==> src/rtl/mem_port_arb.sv <==
// mem_port_arb: two-requester (fetch / data) arbiter onto a single memory port.
// One transfer outstanding at a time: IDLE -> GRANT_x -> RESP -> IDLE.
// Optional feature macro: ARB_ROUND_ROBIN_EN selects round-robin contention
// resolution; otherwise data has priority with a fetch starvation limit.
module mem_port_arb #(
  parameter int STARVE_LIMIT = 4
) (
  input  logic        clk,
  input  logic        rst,
  // fetch requester
  input  logic        i_req,
  input  logic [63:0] i_addr,
  output logic [63:0] i_rdata,
  output logic        i_ack,
  // data requester
  input  logic        d_req,
  input  logic        d_we,
  input  logic [63:0] d_addr,
  input  logic [63:0] d_wdata,
  input  logic [7:0]  d_wstrb,
  output logic [63:0] d_rdata,
  output logic        d_ack,
  // shared memory port
  output logic        m_req,
  output logic        m_we,
  output logic [63:0] m_addr,
  output logic [63:0] m_wdata,
  output logic [7:0]  m_wstrb,
  input  logic        m_ready,
  input  logic [63:0] m_rdata,
  output logic        busy
);

  typedef enum logic [1:0] {IDLE, GRANT_I, GRANT_D, RESP} state_t;

  state_t      r_state, w_nxt;
  logic        w_grant, w_grant_d, w_data_pref;
  logic [63:0] r_addr, r_wdata, r_i_rdata, r_d_rdata;
  logic [7:0]  r_wstrb;
  logic        r_we, r_win_d;

`ifdef ARB_ROUND_ROBIN_EN
  // 1 = data was granted last, 0 = fetch was granted last
  logic r_last;
  assign w_data_pref = ~r_last;

  // last-granted pointer moves on every grant
  always_ff @(posedge clk) begin
    if (rst)          r_last <= 1'b0;
    else if (w_grant) r_last <= w_grant_d;
  end
`else
  localparam int CW = (STARVE_LIMIT < 1) ? 1 : $clog2(STARVE_LIMIT + 1);
  logic [CW-1:0] r_cnt;
  assign w_data_pref = (r_cnt != CW'(STARVE_LIMIT));

  // starvation counter: counts data grants that passed over a waiting fetch
  always_ff @(posedge clk) begin
    if (rst)
      r_cnt <= '0;
    else if (w_grant) begin
      if (!w_grant_d)                              r_cnt <= '0;
      else if (i_req && r_cnt != CW'(STARVE_LIMIT)) r_cnt <= r_cnt + 1'b1;
    end
  end
`endif

  // state register
  always_ff @(posedge clk) begin
    if (rst) r_state <= IDLE;
    else     r_state <= w_nxt;
  end

  // next state and winner selection; requests only looked at in IDLE
  always_comb begin
    w_nxt     = r_state;
    w_grant   = 1'b0;
    w_grant_d = 1'b0;
    case (r_state)
      IDLE: if (i_req || d_req) begin
        w_grant   = 1'b1;
        w_grant_d = d_req && (!i_req || w_data_pref);
        w_nxt     = w_grant_d ? GRANT_D : GRANT_I;
      end
      GRANT_I, GRANT_D: if (m_ready) w_nxt = RESP;
      RESP:    w_nxt = IDLE;
      default: w_nxt = IDLE;
    endcase
  end

  // request latch at grant, read data capture at completion
  always_ff @(posedge clk) begin
    if (rst) begin
      r_addr    <= '0;
      r_wdata   <= '0;
      r_wstrb   <= '0;
      r_we      <= 1'b0;
      r_win_d   <= 1'b0;
      r_i_rdata <= '0;
      r_d_rdata <= '0;
    end else begin
      if (w_grant) begin
        r_addr  <= w_grant_d ? d_addr  : i_addr;
        r_wdata <= w_grant_d ? d_wdata : '0;
        r_wstrb <= w_grant_d ? d_wstrb : '0;
        r_we    <= w_grant_d & d_we;
        r_win_d <= w_grant_d;
      end
      if (m_req && m_ready) begin
        if (r_win_d) r_d_rdata <= m_rdata;
        else         r_i_rdata <= m_rdata;
      end
    end
  end

  assign m_req   = (r_state == GRANT_I) || (r_state == GRANT_D);
  assign m_we    = m_req & r_we;
  assign m_wstrb = m_req ? r_wstrb : 8'h00;
  assign m_addr  = r_addr;
  assign m_wdata = r_wdata;
  assign i_ack   = (r_state == RESP) && !r_win_d;
  assign d_ack   = (r_state == RESP) &&  r_win_d;
  assign i_rdata = r_i_rdata;
  assign d_rdata = r_d_rdata;
  assign busy    = (r_state != IDLE);

endmodule

==> config.mk <==
export PLATFORM = asap7
export DESIGN_NAME = mem_port_arb
export DESIGN_NICKNAME = d
export VERILOG_FILES = /design/src/rtl/mem_port_arb.sv
export SDC_FILE = /design/constraint.sdc
export NUM_CORES = 1
export LEC_CHECK = 0
export ABC_CLOCK_PERIOD_IN_PS = 640
export BUFFER_PORTS_ARGS = -buffer_cell BUFx4_ASAP7_75t_R
export CAP_MARGIN = 20
export CORE_MARGIN = 2.5
export CORE_UTILIZATION = 50
export CORNER = WC
export CTS_CLUSTER_DIAMETER = 5
export DETAILED_ROUTE_END_ITERATION = 10
export PLACE_DENSITY_LB_ADDON = 0.3
export SYNTH_ARGS = -nofsm -noshare
export SYNTH_HDL_FRONTEND = slang
export SYNTH_SLANG_ARGS = --single-unit
==> constraint.sdc <==
# times in ps, capacitances in fF
create_clock -name clk -period 640 [get_ports clk]
set_input_delay 32 -clock clk [delete_from_list [all_inputs] [get_ports clk]]
set_output_delay 32 -clock clk [all_outputs]
set_load 2 [all_outputs]
==> asap7_excerpts/config.mk <==
# Excerpt of asap7/config.mk
# A value set with ?= is a default, which the design's own settings replace.
export DONT_USE_CELLS          = *x1p*_ASAP7* *xp*_ASAP7*
export DONT_USE_CELLS          += SDF* ICG*
export IO_PLACER_H             ?= M4
export IO_PLACER_V             ?= M5
export MIN_ROUTING_LAYER       ?= M2
export MIN_CLK_ROUTING_LAYER   ?= M4
export MAX_ROUTING_LAYER       ?= M7
==> asap7_excerpts/tech.lef <==
# Excerpt of asap7/lef/asap7_tech_1x_201209.lef
LAYER M1
  TYPE ROUTING ;
  DIRECTION VERTICAL ;
  PITCH 0.036 ;
  WIDTH 0.018 ;
END M1
LAYER M2
  TYPE ROUTING ;
  DIRECTION HORIZONTAL ;
  WIDTH 0.018 ;
  PITCH 0.045 0.036 ;
END M2
LAYER M3
  TYPE ROUTING ;
  DIRECTION VERTICAL ;
  PITCH 0.036 ;
  WIDTH 0.018 ;
END M3
LAYER M4
  TYPE ROUTING ;
  DIRECTION HORIZONTAL ;
  PITCH 0.048 ;
  WIDTH 0.024 ;
END M4
LAYER M5
  TYPE ROUTING ;
  DIRECTION VERTICAL ;
  PITCH 0.048 ;
  WIDTH 0.024 ;
END M5
LAYER M6
  TYPE ROUTING ;
  DIRECTION HORIZONTAL ;
  PITCH 0.064 ;
  WIDTH 0.032 ;
END M6
LAYER M7
  TYPE ROUTING ;
  DIRECTION VERTICAL ;
  PITCH 0.064 ;
  WIDTH 0.032 ;
  TYPE ROUTING ;
  DIRECTION VERTICAL ;
END M7
# Excerpt of asap7/lef/asap7sc7p5t_28_R_1x_220121a.lef
SITE asap7sc7p5t
  CLASS CORE ;
  SIZE 0.054 BY 0.270 ;
END asap7sc7p5t
==> asap7_excerpts/setRC.tcl <==
# Excerpt of asap7/setRC.tcl
# kohm/um and fF/um, for estimates until the routed wires are extracted.
set_layer_rc -layer M2 -resistance 4.62311E-02 -capacitance 1.84542E-01
set_layer_rc -layer M3 -resistance 3.63251E-02 -capacitance 1.53955E-01
set_layer_rc -layer M4 -resistance 2.03083E-02 -capacitance 1.89434E-01
set_layer_rc -layer M5 -resistance 1.93005E-02 -capacitance 1.71593E-01
set_layer_rc -layer M6 -resistance 1.18619E-02 -capacitance 1.76146E-01
set_layer_rc -layer M7 -resistance 1.25311E-02 -capacitance 1.47030E-01
set_wire_rc -signal -resistance 3.23151E-02 -capacitance 1.73323E-01
set_wire_rc -clock -resistance 5.13971E-02 -capacitance 1.44549E-01
==> asap7_excerpts/cells.lib <==
/* Excerpt of the cell library that the flow read, with its values unchanged. It holds, for a
   selection of cell families, the type with the most total area after synthesis of the first run.
   It also covers part of the worst setup path after synthesis of the first run. Delay tables are
   given for some arcs of that path. Units and nominal conditions, the same in each file, are given
   once. Other cells, attributes and tables are omitted. */
/* asap7/lib/NLDM/asap7sc7p5t_INVBUF_RVT_SS_nldm_220122.lib.gz */
library (asap7sc7p5t_INVBUF_RVT_SS_nldm_211120) {
  delay_model : table_lookup;
  capacitive_load_unit (1,ff);
  leakage_power_unit : "1pW";
  time_unit : "1ps";
  voltage_unit : "1V";
  input_threshold_pct_fall : 50;
  input_threshold_pct_rise : 50;
  nom_temperature : 100;
  nom_voltage : 0.63;
  output_threshold_pct_fall : 50;
  output_threshold_pct_rise : 50;
  slew_lower_threshold_pct_fall : 10;
  slew_lower_threshold_pct_rise : 10;
  slew_upper_threshold_pct_fall : 90;
  slew_upper_threshold_pct_rise : 90;
  operating_conditions (PVT_0P63V_100C) {
    process : 1;
    temperature : 100;
    voltage : 0.63;
  }
  lu_table_template (delay_template_7x7_x1) {
    variable_1 : input_net_transition;
    variable_2 : total_output_net_capacitance;
  }
  cell (BUFx2_ASAP7_75t_R) {
    area : 0.0729;
    leakage_power () {
      value : 1885.9;
    }
    pin (Y) {
      direction : output;
      function : "A";
      timing () {
        related_pin : "A";
        timing_sense : positive_unate;
        timing_type : combinational;
        cell_rise (delay_template_7x7_x1) {
          index_1 ("5, 10, 20, 40, 80, 160, 320");
          index_2 ("1.44, 2.88, 5.76, 11.52, 23.04, 46.08, 92.16");
          values ( \
            "24.4071, 29.7048, 39.3654, 58.0474, 95.0163, 168.819, 316.285", \
            "26.3042, 31.6256, 41.1868, 59.9505, 96.839, 170.67, 318.201", \
            "29.897, 35.1704, 44.8399, 63.53, 100.531, 174.337, 321.807", \
            "36.702, 41.9959, 51.6744, 70.2806, 107.291, 181.112, 328.579", \
            "46.8935, 52.3365, 62.1418, 80.8792, 117.768, 191.583, 339.081", \
            "60.9308, 66.7068, 76.5867, 95.437, 132.318, 205.994, 353.48", \
            "79.8397, 86.3696, 96.8407, 115.442, 152.355, 226.391, 373.977" \
          );
        }
      }
    }
    pin (A) {
      direction : input;
      capacitance : 0.5065;
      rise_capacitance : 0.5065;
      fall_capacitance : 0.506375;
    }
  }
}
/* asap7/lib/NLDM/asap7sc7p5t_OA_RVT_SS_nldm_211120.lib.gz */
library (asap7sc7p5t_OA_RVT_SS_nldm_211120) {
  cell (OA211x2_ASAP7_75t_R) {
    area : 0.11664;
    leakage_power () {
      value : 2244.72;
    }
    pin (Y) {
      direction : output;
      function : "(A1 * B * C) + (A2 * B * C)";
    }
    pin (A1) {
      direction : input;
      capacitance : 0.452518;
      rise_capacitance : 0.450054;
      fall_capacitance : 0.452518;
    }
    pin (A2) {
      direction : input;
      capacitance : 0.481403;
      rise_capacitance : 0.481403;
      fall_capacitance : 0.480953;
    }
    pin (B) {
      direction : input;
      capacitance : 0.364942;
      rise_capacitance : 0.364942;
      fall_capacitance : 0.359935;
    }
    pin (C) {
      direction : input;
      capacitance : 0.375156;
      rise_capacitance : 0.375156;
      fall_capacitance : 0.368269;
    }
  }
}
/* asap7/lib/NLDM/asap7sc7p5t_SEQ_RVT_SS_nldm_220123.lib */
library (asap7sc7p5t_SEQ_RVT_SS_nldm_220123) {
  cell (DFFHQNx1_ASAP7_75t_R) {
    area : 0.2916;
    leakage_power () {
      value : 3148.24;
    }
    pin (QN) {
      direction : output;
      function : "IQN";
    }
    pin (CLK) {
      direction : input;
      capacitance : 0.446638;
      rise_capacitance : 0.446567;
      fall_capacitance : 0.446638;
    }
    pin (D) {
      direction : input;
      capacitance : 0.524726;
      rise_capacitance : 0.524726;
      fall_capacitance : 0.518657;
    }
    ff (IQN,IQNN) {
      clocked_on : "CLK";
      next_state : "!D";
    }
  }
}
/* asap7/lib/NLDM/asap7sc7p5t_SIMPLE_RVT_SS_nldm_211120.lib.gz */
library (asap7sc7p5t_SIMPLE_RVT_SS_nldm_211120) {
  lu_table_template (delay_template_7x7_x1) {
    variable_1 : input_net_transition;
    variable_2 : total_output_net_capacitance;
  }
  cell (OR3x1_ASAP7_75t_R) {
    area : 0.08748;
    pin (Y) {
      direction : output;
      function : "(A) + (B) + (C)";
      timing () {
        related_pin : "C";
        timing_sense : positive_unate;
        timing_type : combinational;
        cell_fall (delay_template_7x7_x1) {
          index_1 ("5, 10, 20, 40, 80, 160, 320");
          index_2 ("0.72, 1.44, 2.88, 5.76, 11.52, 23.04, 46.08");
          values ( \
            "43.1336, 48.6578, 57.6897, 73.1781, 101.795, 157.706, 269.092", \
            "44.2832, 49.8127, 58.8612, 74.3498, 102.966, 158.86, 270.26", \
            "46.2898, 51.8108, 60.8392, 76.32, 104.954, 160.882, 272.265", \
            "49.9615, 55.4759, 64.4735, 79.9924, 108.598, 164.506, 275.89", \
            "55.8616, 61.5917, 70.8082, 86.4769, 115.17, 171.063, 282.463", \
            "63.9555, 70.0792, 79.7669, 95.8531, 124.937, 181.136, 292.48", \
            "75.9836, 82.5547, 92.858, 109.67, 139.301, 195.703, 307.468" \
          );
        }
      }
    }
    pin (A) {
      direction : input;
      capacitance : 0.549179;
      rise_capacitance : 0.549179;
      fall_capacitance : 0.548439;
    }
    pin (B) {
      direction : input;
      capacitance : 0.510903;
      rise_capacitance : 0.504309;
      fall_capacitance : 0.510903;
    }
    pin (C) {
      direction : input;
      capacitance : 0.511424;
      rise_capacitance : 0.50249;
      fall_capacitance : 0.511424;
    }
  }
}
**After elaboration in Yosys (flattened, before gate mapping)**

Index checks and enable logic that the tools add are counted.

- Reduce and logical (&&, ||, !) cells: 17
- Eq/ne operators: 7
- Muxes and demuxes: 14
- $add $sub $neg: 1
- Bitwise logic cells: 3

Operator list:

| operator | number |
|---|---|
| $mux 64 | 2 |
| $mux 8 | 2 |
| $reduce_and 2->1 | 4 |
| $mux 2 | 3 |
| $mux 3 | 2 |
| $pmux 2 s3 | 1 |
| $logic_and 1x1->1 | 5 |
| $eq 2x2->1 const B | 2 |
| $mux 1 | 4 |
| $ne 2x2->1 const B | 2 |
| $add 3x1->3 const B | 1 |
| $logic_or 1x1->1 | 3 |
| $ne 3x3->1 const B | 1 |
| $and 1x1->1 | 2 |
| $eq 2x1->1 const B | 1 |
| $logic_not 1->1 | 2 |
| $logic_not 2->1 | 1 |
| $ne 2x1->1 const B | 1 |
| $reduce_bool 2->1 | 1 |
| $reduce_or 2->1 | 1 |
| $not 1->1 | 1 |

- Output and inout port bits: 269
- Bits in registers: 271
- Bits of input ports: 270
- Word-level logic and storage cells: 51

**Logic depth before layout (Yosys ltp)**

Gate-level depths: netlist of the first run.

- Depth in word-level cells: 7
- Depth in mapped cells: 8
- Gate-level depth less buffers: 5

**Least setup slack after synthesis of the first run**

Ideal clock, no wire load.

- Path type: register to register
- From: register r_state[0]
- To: register r_d_rdata[10], in the netlist d_rdata[10]
- Setup time: 27.6 ps
- Slack: 235.7 ps
- Data arrival time: 376.7 ps
- Stages on the path, launching flop included: 8
- Period minus slack after synthesis: 404.3 ps
- Data required time: 612.4 ps
- Path buffers: 3
- Cell sequence: DFFHQNx1 XNOR2x1 OR3x1 BUFx3 BUFx3 NAND2x1 OA211x2 BUFx2

- Longest elaborated chain between the ends: 4
- Elaborated cells between the ends (all ways): 5
- Those cells by class: eq/ne (2); reduce/logical (3)

Ends and longest elaborated chain:

| element | line | text |
|---|---|---|
| from (decl) | 36 | `state_t r_state, w_nxt;` |
| from (signal assigned) | 71 | `else r_state <= w_nxt;` |
| $eq 2x1->1 or $eq 2x2->1 (tied branches) | 116 | `assign m_req = (r_state == GRANT_I) \|\| (r_state == GRANT_D);` |
| $logic_or 1x1->1 * | 116 |  |
| $logic_and 1x1->1 * | 109 | `if (m_req && m_ready) begin` |
| $reduce_and 2->1 (no source line) * | n/a |  |
| to (signal assigned) | 110 | `if (r_win_d) r_d_rdata <= m_rdata;` |
| to (decl) | 38 | `logic [63:0] r_addr, r_wdata, r_i_rdata, r_d_rdata;` |

Mark *: on every way between the ends. The rest lies on a longest branch, timed or not.
A chain may end at the register's enable or synchronous reset.

**Final worst setup path of the first run**

- From: register r_state[0]
- To: register r_addr[0], in the netlist m_addr[0]

- Longest elaborated chain between the ends: 3
- Elaborated cells between the ends (all ways): 4
- Those cells by class: mux (3); reduce/logical (1)

Ends and longest elaborated chain:

| element | line | text |
|---|---|---|
| $logic_not 2->1 * | 79 | `case (r_state)` |
| $mux 1 | 79 |  |
| $mux 64 | 103 | `r_addr <= w_grant_d ? d_addr : i_addr;` |
| to (signal assigned) | 103 |  |
| to (decl) | 38 |  |

Marked as above.

**Cells and area after synthesis of the first run, for the excerpt's cell types**

Instances and area:

| library cell | number | area (um2) |
|---|---|---|
| DFFHQNx1 | 271 | 79.024 |
| OA211x2 | 192 | 22.395 |
| BUFx2 | 243 | 17.715 |
| OR3x1 | 69 | 6.036 |
| other types (19) | 711 | 56.235 |
| all cells | 1,486 | 181.404 |

**Worst setup path after synthesis of the first run, arc by arc**

Ideal clock, no wire load.

- Path type: register to register
- Clock arrival at the launching flip-flop: 0.0 ps

Arcs:

| library cell | arc | transitions | input slew (ps) | fanout | output load (fF) | cell delay (ps) | output arrival (ps) |
|---|---|---|---|---|---|---|---|
| DFFHQNx1 | CLK -> QN | rise -> fall | 0.0 | 8 | 5.02 | 102.6 | 102.6 |
| XNOR2x1 | B -> Y | fall -> fall | 74.7 | 3 | 1.53 | 50.2 | 152.8 |
| OR3x1 | C -> Y | fall -> fall | 34.9 | 2 | 1.18 | 52.5 | 205.3 |
| BUFx3 | A -> Y | fall -> fall | 23.9 | 10 | 5.55 | 40.1 | 245.4 |
| BUFx3 | A -> Y | fall -> fall | 25.8 | 10 | 9.24 | 47.2 | 292.6 |
| NAND2x1 | B -> Y | fall -> rise | 37.6 | 1 | 0.36 | 19.4 | 312.0 |
| OA211x2 | B -> Y | rise -> rise | 23.3 | 1 | 0.51 | 39.5 | 351.6 |
| BUFx2 | A -> Y | rise -> rise | 16.1 | 1 | 0.52 | 25.1 | 376.7 |

- Data arrival time: 376.7 ps
- Data required time: 612.4 ps
- Slack: 235.7 ps

==> results of run 1 <==
[path summary, 6_finish.rpt]
kind,to,startpoint,slack (ps),cells past startpoint
worst min register to register,m_wdata[6],m_wdata[6],121,3
worst max-delay path,m_addr[0],r_state[0],91,6
worst max register to register,m_addr[0],r_state[0],91,6
worst min-delay path,i_rdata[13],m_rdata[13],10,4
[state kept, by name, summed over array words and instances, names as in the netlist]
name and flops:
i_rdata 64, r_we 1, d_rdata 64, m_wdata 64
r_win_d 1, m_addr 64, r_state 2, r_wstrb 8
r_cnt 3
[cell usage after synthesis]
library cell / number
AND3x1: 7
BUFx12f: 4
AOI21x1: 1
AND4x1: 1
AO32x1: 73
NOR2x1: 10
OA31x2: 1
OA211x2: 192
AO21x1: 2
XNOR2x2: 1
OA21x2: 69
OR3x1: 69
BUFx2: 243
AOI211x1: 1
DFFHQNx1: 271
BUFx3: 25
OAI21x1: 1
BUFx6f: 31
NAND2x1: 131
XNOR2x1: 1
AND2x2: 75
OR4x1: 1
INVx1: 276
[power breakdown]
part	total, uW	internal [uW]	switching [uW]
Combinational	386	218	164
Clock	383	228	154
Sequential	485	464	21.0
[final cells by class]
class                   instances  area [um^2]
flip-flops and latches        271         79.0
fillers                      1255         85.6
clock inverters                 7         1.04
well taps                     138         4.02
multi-input cells             636         64.8
clock buffers                  62         9.72
inverters                     276         12.1
repair buffers               1117         97.8
[logic make-up (layout without fill, tap and decap cells)]
family	Yosys count	after routing	synth area share, %
buffers and inverters	579	1462	20.7
flip-flops	271	271	43.6
XOR/XNOR	2	2	0.185
AND/OR/NAND/NOR	294	294	14.2
AO/OA/AOI/OAI	340	340	21.4
[worst max-delay path: stages, from the launching register on]
cell and delay [ps]:
DFFHQNx1 115, AND2x2 55, OAI21x1 88, BUFx5 105
OR3x1 62, OA211x2 58, BUFx2 33
[what timing repair did]
item / CTS / global route
hold buffers: 391 / 167
setup buffers: 0 / 0
hold endpoints to repair: 269 / 137
[per-layer routing]
metal	vias up	wire, um	share of wire, %
M5	6	624	9.4
M3	1699	2930	44
M1	6375	-	-
M6	4	10	0.15
M2	8588	1900	29
M4	403	1150	17
M7	-	6	0.091
[placed cells by master, fill, tap and decap left out, types with 4 or more instances in the layout]
cell      synthesis  final
BUFx4f            0      6
BUFx2           243    572
BUFx8             0     36
OR3x1            69     69
OA211x2         192    192
BUFx5             0      9
NOR2x1           10     10
DFFHQNx1        271    271
AND2x2           75     75
INVx3             0      4
NAND2x1         131    131
OA21x2           69     69
INVx1           276    275
BUFx3            25      5
AO32x1           73     73
AND3x1            7      7
BUFx4             0    543
[per-stage QoR]
step	util, %	hold WS (ps)	cell area (um^2)	std cells	total power (uW)
6_report	75.8	10.4	269	2507	1250
5_1_grt	75.8	-0.266	269	2507	1290
4_1_cts	72.4	-39.9	256	2340	1230
3_5_place_dp	61.3	64.8	217	1880	818
3_3_place_gp	61.3	63.9	217	1880	816
2_1_floorplan	-	25.0	181	1486	737
==> flow_metrics.py, run 1 <==
metrics = {
    "power": {
        "ir_drop_v": 0.00174,
        "powerDensity_mw_per_mm2": 4670,
        "leakage_uw": 4.03,
    },
    "clock_network": {
        "clkSinkCount": 271,
        "cts_buffers": 40,
        "clkTransAtPathRegs_ps": 23,
        "cts_tree": "built",
        "cts_root_buf": "BUFx4",
        "worstSkewPairLatency_ps": 140,
        "cts_buffer_depth": 3,
        "post_cts_resized": 0,
        "ctsHtreeMaxLevel": 2,
    },
    "synthesis": {
        "synth.net_count": 1756,
        "yosysTopAreaCell": "DFFHQNx1",
        "ys_warn_count": 1,
        "synth_cell_types": 23,
        "synth.avg_cell_area_um2": 0.122,
        "synth.area.top_cells": "DFFHQNx1, OA211x2, BUFx2",
        "synth_seq_cells": 271,
        "netlist_area_um2": 181,
        "synth_top_area_share_pct": 43.6,
        "synthCells": 1486,
        "synth-seq-area-share_pct": 43.6,
    },
    "sta": {
        "period_needed_ps": 549,
        "rsz0062_at_grt": "no",
        "fin_crit_sh_pct": 85.9,
        "drv_slew": 0,
        "finalHoldViolations": 0,
        "fmax_ghz": 1.82,
        "worstMarginPinSlew_ps": 264,
        "slew_headroom_pct": 17.6,
        "setup_violations": 0,
        "fin_worst_skew_ps": 11.1,
        "fin_tns_setup_ps": 0,
        "setup_ws_ps": 90.5,
    },
    "grt": {
        "grtUsagem3_pct": 21.4,
        "top_usage_layer": "M2",
        "use_m4_pct": 9.20,
        "grt_overflow_total": 0,
        "grt_pass1_wl_mm": 8.79,
        "grt_pass1_vias": 15037,
        "grt_max_degree": 81,
        "m2_usage_pct": 22.1,
        "grtUsageTotal_pct": 12.0,
    },
    "final_layout": {
        "antenna_cells": 0,
        "area_growth_pct": 48.0,
        "nets": 2612,
        "drive_above_1_share_pct": 64.4,
    },
    "die": {
        "die_w_um": 24.0,
        "rows": 69,
        "dieHeight_um": 24.0,
        "core_area_um2": 354,
        "die_area_um2": 578,
        "num_io_pins": 539,
        "start_util_pct": 51.2,
    },
    "place": {
        "io_buffer_count": 538,
        "dpl_worst_slack_ps": 147,
        "hpwl_mm": 4.24,
        "routabilityCongestion": 0.590,
    },
    "worst_setup_path": {
        "cp_max_fo": 45,
        "crit_type": "reg -> reg",
        "required_ps": 768,
        "arrival_ps": 678,
        "worstSetupEndpointType": "flop",
        "start_kind": "flop",
    },
    "detailed_routing": {
        "remaining_drc_errors": 0,
        "routed_wl_mm": 6.62,
        "routedWlPerCell_um": 2.64,
        "drtPass1Iterations": 4,
        "num_vias": 17075,
        "final_antenna_net_count": 0,
        "drtIter0Drc": 639,
        "via_per_inst": 6.81,
    },
    "job": {
        "maxCapViolations": 0,
    },
    "hold_path": {
        "hold_path.class": "in -> reg",
    },
    "outcome": {
        "status": "complete, no violations",
    },
}
Power figures use the tool's default switching activity.
==> inputs of run 2 (changes only) <==
--- a/config.mk
+++ b/config.mk
@@ -5,7 +5,7 @@
 export SDC_FILE = /design/constraint.sdc
 export NUM_CORES = 1
 export LEC_CHECK = 0
-export ABC_CLOCK_PERIOD_IN_PS = 640
+export ABC_CLOCK_PERIOD_IN_PS = 515
 export BUFFER_PORTS_ARGS = -buffer_cell BUFx4_ASAP7_75t_R
 export CAP_MARGIN = 20
 export CORE_MARGIN = 2.5
==> constraint.sdc (replaced) <==
# times in ps, capacitances in fF
create_clock -name clk -period 515 [get_ports clk]
set_input_delay 25.75 -clock clk [delete_from_list [all_inputs] [get_ports clk]]
set_output_delay 25.75 -clock clk [all_outputs]
set_load 2 [all_outputs]
==> run 2 against run 1 <==
  * First-iteration DRC count down 21%
  * Via count up 6.4%
  * Largest cell class unchanged
  * Count of clock-buffer cells in the layout up 2
  * Critical endpoint is now m_addr[3]
  * Global-route usage up 0.17 points
  * Sequential share of layout area down 1.4 points
  * Power up 31%
==> flow_metrics.py, run 2 (same netlist as run 1, synthesis figures left out) <==
metrics = {
    "outcome": {
        "status": "complete, no violations",
    },
    "place": {
        "routabilityCongestion": 0.573,
        "io_buffer_count": 538,
        "hpwl_mm": 4.34,
    },
    "power": {
        "ir_drop_v": 0.00226,
        "powerDensity_mw_per_mm2": 5820,
        "clkPwrFrac_pct": 31.8,
        "pwr-share-seq_pct": 36.8,
        "comb_power_share_pct": 31.3,
        "leakage_uw": 4.31,
        "p_int_uw": 1190,
        "p_total_uw": 1640,
        "p_switching_uw": 449,
        "p_sw_share_pct": 27.3,
    },
    "final_layout": {
        "antenna_cells": 0,
        "area_growth_pct": 55.3,
        "fill_cells": 1097,
        "layout_commonest_cell": "BUFx2",
        "regArea_um2": 79.0,
        "final_cell_mix": "BUFx2, BUFx4, INVx1",
        "drive_above_1_share_pct": 66.8,
        "nets": 2778,
        "multiInputGateArea_um2": 64.8,
        "finalCoreUtilization_pct": 79.6,
    },
    "sta": {
        "setup_violations": 0,
        "finalHoldViolations": 0,
        "slew_headroom_pct": 21.4,
        "rsz0062_at_grt": "no",
        "period_needed_ps": 491,
        "fin_worst_skew_ps": 11.3,
        "whs_ps": 9.37,
        "worstMarginPinSlew_ps": 251,
        "drv_slew": 0,
        "fin_tns_setup_ps": 0,
        "fin_crit_sh_pct": 95.3,
        "fmax_ghz": 2.04,
    },
    "die": {
        "die_w_um": 24.0,
        "rows": 69,
        "die_area_um2": 578,
        "dieHeight_um": 24.0,
        "num_io_pins": 539,
        "core_area_um2": 354,
        "start_util_pct": 51.2,
    },
    "worst_setup_path": {
        "crit_type": "reg -> reg",
        "worstReg2RegEnd": "m_addr[3]",
        "max_stage_delay_ps": 114,
        "worstSetupEndpoint": "m_addr[3]",
        "arrival_ps": 623,
        "slowest_stage": "DFFHQNx1",
        "r2r-start": "r_state[0]",
        "cp_cell_sequence": "AND2x2 -> OAI21x1 -> BUFx6f -> OR3x1 -> OA211x2 -> BUFx2",
        "worstSetupEndpointType": "flop",
        "rr_worst_depth": 6,
        "start_kind": "flop",
        "cp_max_fo": 26,
        "ff2ff_setup_slack_ps": 24,
        "required_ps": 647,
        "crit_start": "r_state[0]",
    },
    "detailed_routing": {
        "remaining_drc_errors": 0,
        "wirelength_m2_mm": 2.08,
        "routed_wl_mm": 7.13,
        "routedWlPerCell_um": 2.66,
        "via_per_inst": 6.78,
        "num_vias": 18170,
        "drtIter0Drc": 507,
        "wl_m3_mm": 3.24,
        "wl_m4_mm": 1.21,
        "final_antenna_net_count": 0,
        "drtPass1Iterations": 4,
    },
    "clock_network": {
        "cts_root_buf": "BUFx4",
        "clkSinkCount": 271,
        "ctsHtreeMaxLevel": 2,
        "cts_buffers": 41,
        "worstSkewPairLatency_ps": 142,
        "cts_buffer_depth": 3,
        "clkTransAtPathRegs_ps": 24,
        "cts_tree": "built",
    },
    "grt": {
        "grt_pass1_wl_mm": 8.91,
        "grt_max_degree": 79,
        "grt_overflow_total": 0,
        "grt_pass1_vias": 15283,
        "grtUsageTotal_pct": 12.2,
    },
    "hold_path": {
        "hold_path.class": "in -> reg",
    },
    "job": {
        "maxCapViolations": 0,
    },
}
[run 2: cell types whose count changed in the layout (fill, tap and decap cells not counted), moves of 2 or more]
cell | before | now
BUFx3 | 5 | 9
BUFx6f | 3 | 11
BUFx4f | 6 | 4
BUFx24 | 2 | 4
INVx5 | 1 | 3
CKINVDCx5p33 | 2 | 0
INVx3 | 4 | 8
BUFx2 | 572 | 733
BUFx8 | 36 | 38
BUFx5 | 9 | 2
[run 2: layout make-up]
class	count	share of cell area, %
clock inverter	12	0.357
tap	138	1.43
sequential	271	28.0
clock buffer	64	3.76
multi-input combinational	636	23.0
inverter	276	4.30
timing repair buffer	1282	39.1
[run 2: critical path, delay by kind of cell, from the launching register on]
kind	cells	cell delay (ps)
compound gates	2	142
flops	1	114
buf+inv	2	106
simple gates	2	109
[run 2: per-layer routing]
layer	global-route usage, %	vias to the layer above
M2	22.4	9198
M4	9.49	429
M7	0	-
M5	7.55	2
M1	-	6713
M3	21.5	1828
M6	0	0
[run 2: power by group through the flow]
stage	Combinational (uW)	Clock (uW)	Sequential, uW
2_1_floorplan	300	0	615
3_3_place_gp	399	0	617
3_5_place_dp	402	0	617
4_1_cts	459	519	602
5_1_grt	532	539	606
6_report	514	522	604
[run 2: through the flow]
| stage | setup WS, ps | std cells | instance area, um^2 |
|---|---|---|---|
| 6_report | 24.3 | 2679 | 282 |
| 5_1_grt | 11.2 | 2679 | 282 |
| 4_1_cts | 13.3 | 2361 | 259 |
| 3_5_place_dp | 70.2 | 1889 | 218 |
| 3_3_place_gp | 75.2 | 1889 | 218 |
| 2_1_floorplan | 111 | 1486 | 181 |
[run 2: timing repair]
item | CTS | global route
gates resized for setup | 0 | 1
hold buffers | 396 | 318
endpoints found under the hold margin | 271 | 169
setup buffers | 0 | 0
setup endpoints to repair | 0 | 9
[run 2: worst min-delay path by stage]
stage	slack [ps]	depth (start not counted)	endpoint	from
final	9	5	m_wdata[39]	d_wdata[39]
after global routing	3	5	m_wdata[39]	d_wdata[39]
after CTS	-58	2	d_rdata[59]	m_rdata[59]
after detailed placement	58	2	r_cnt[2]	rst
after global placement	58	2	r_cnt[2]	rst
after floorplan	19	1	r_cnt[2]	rst
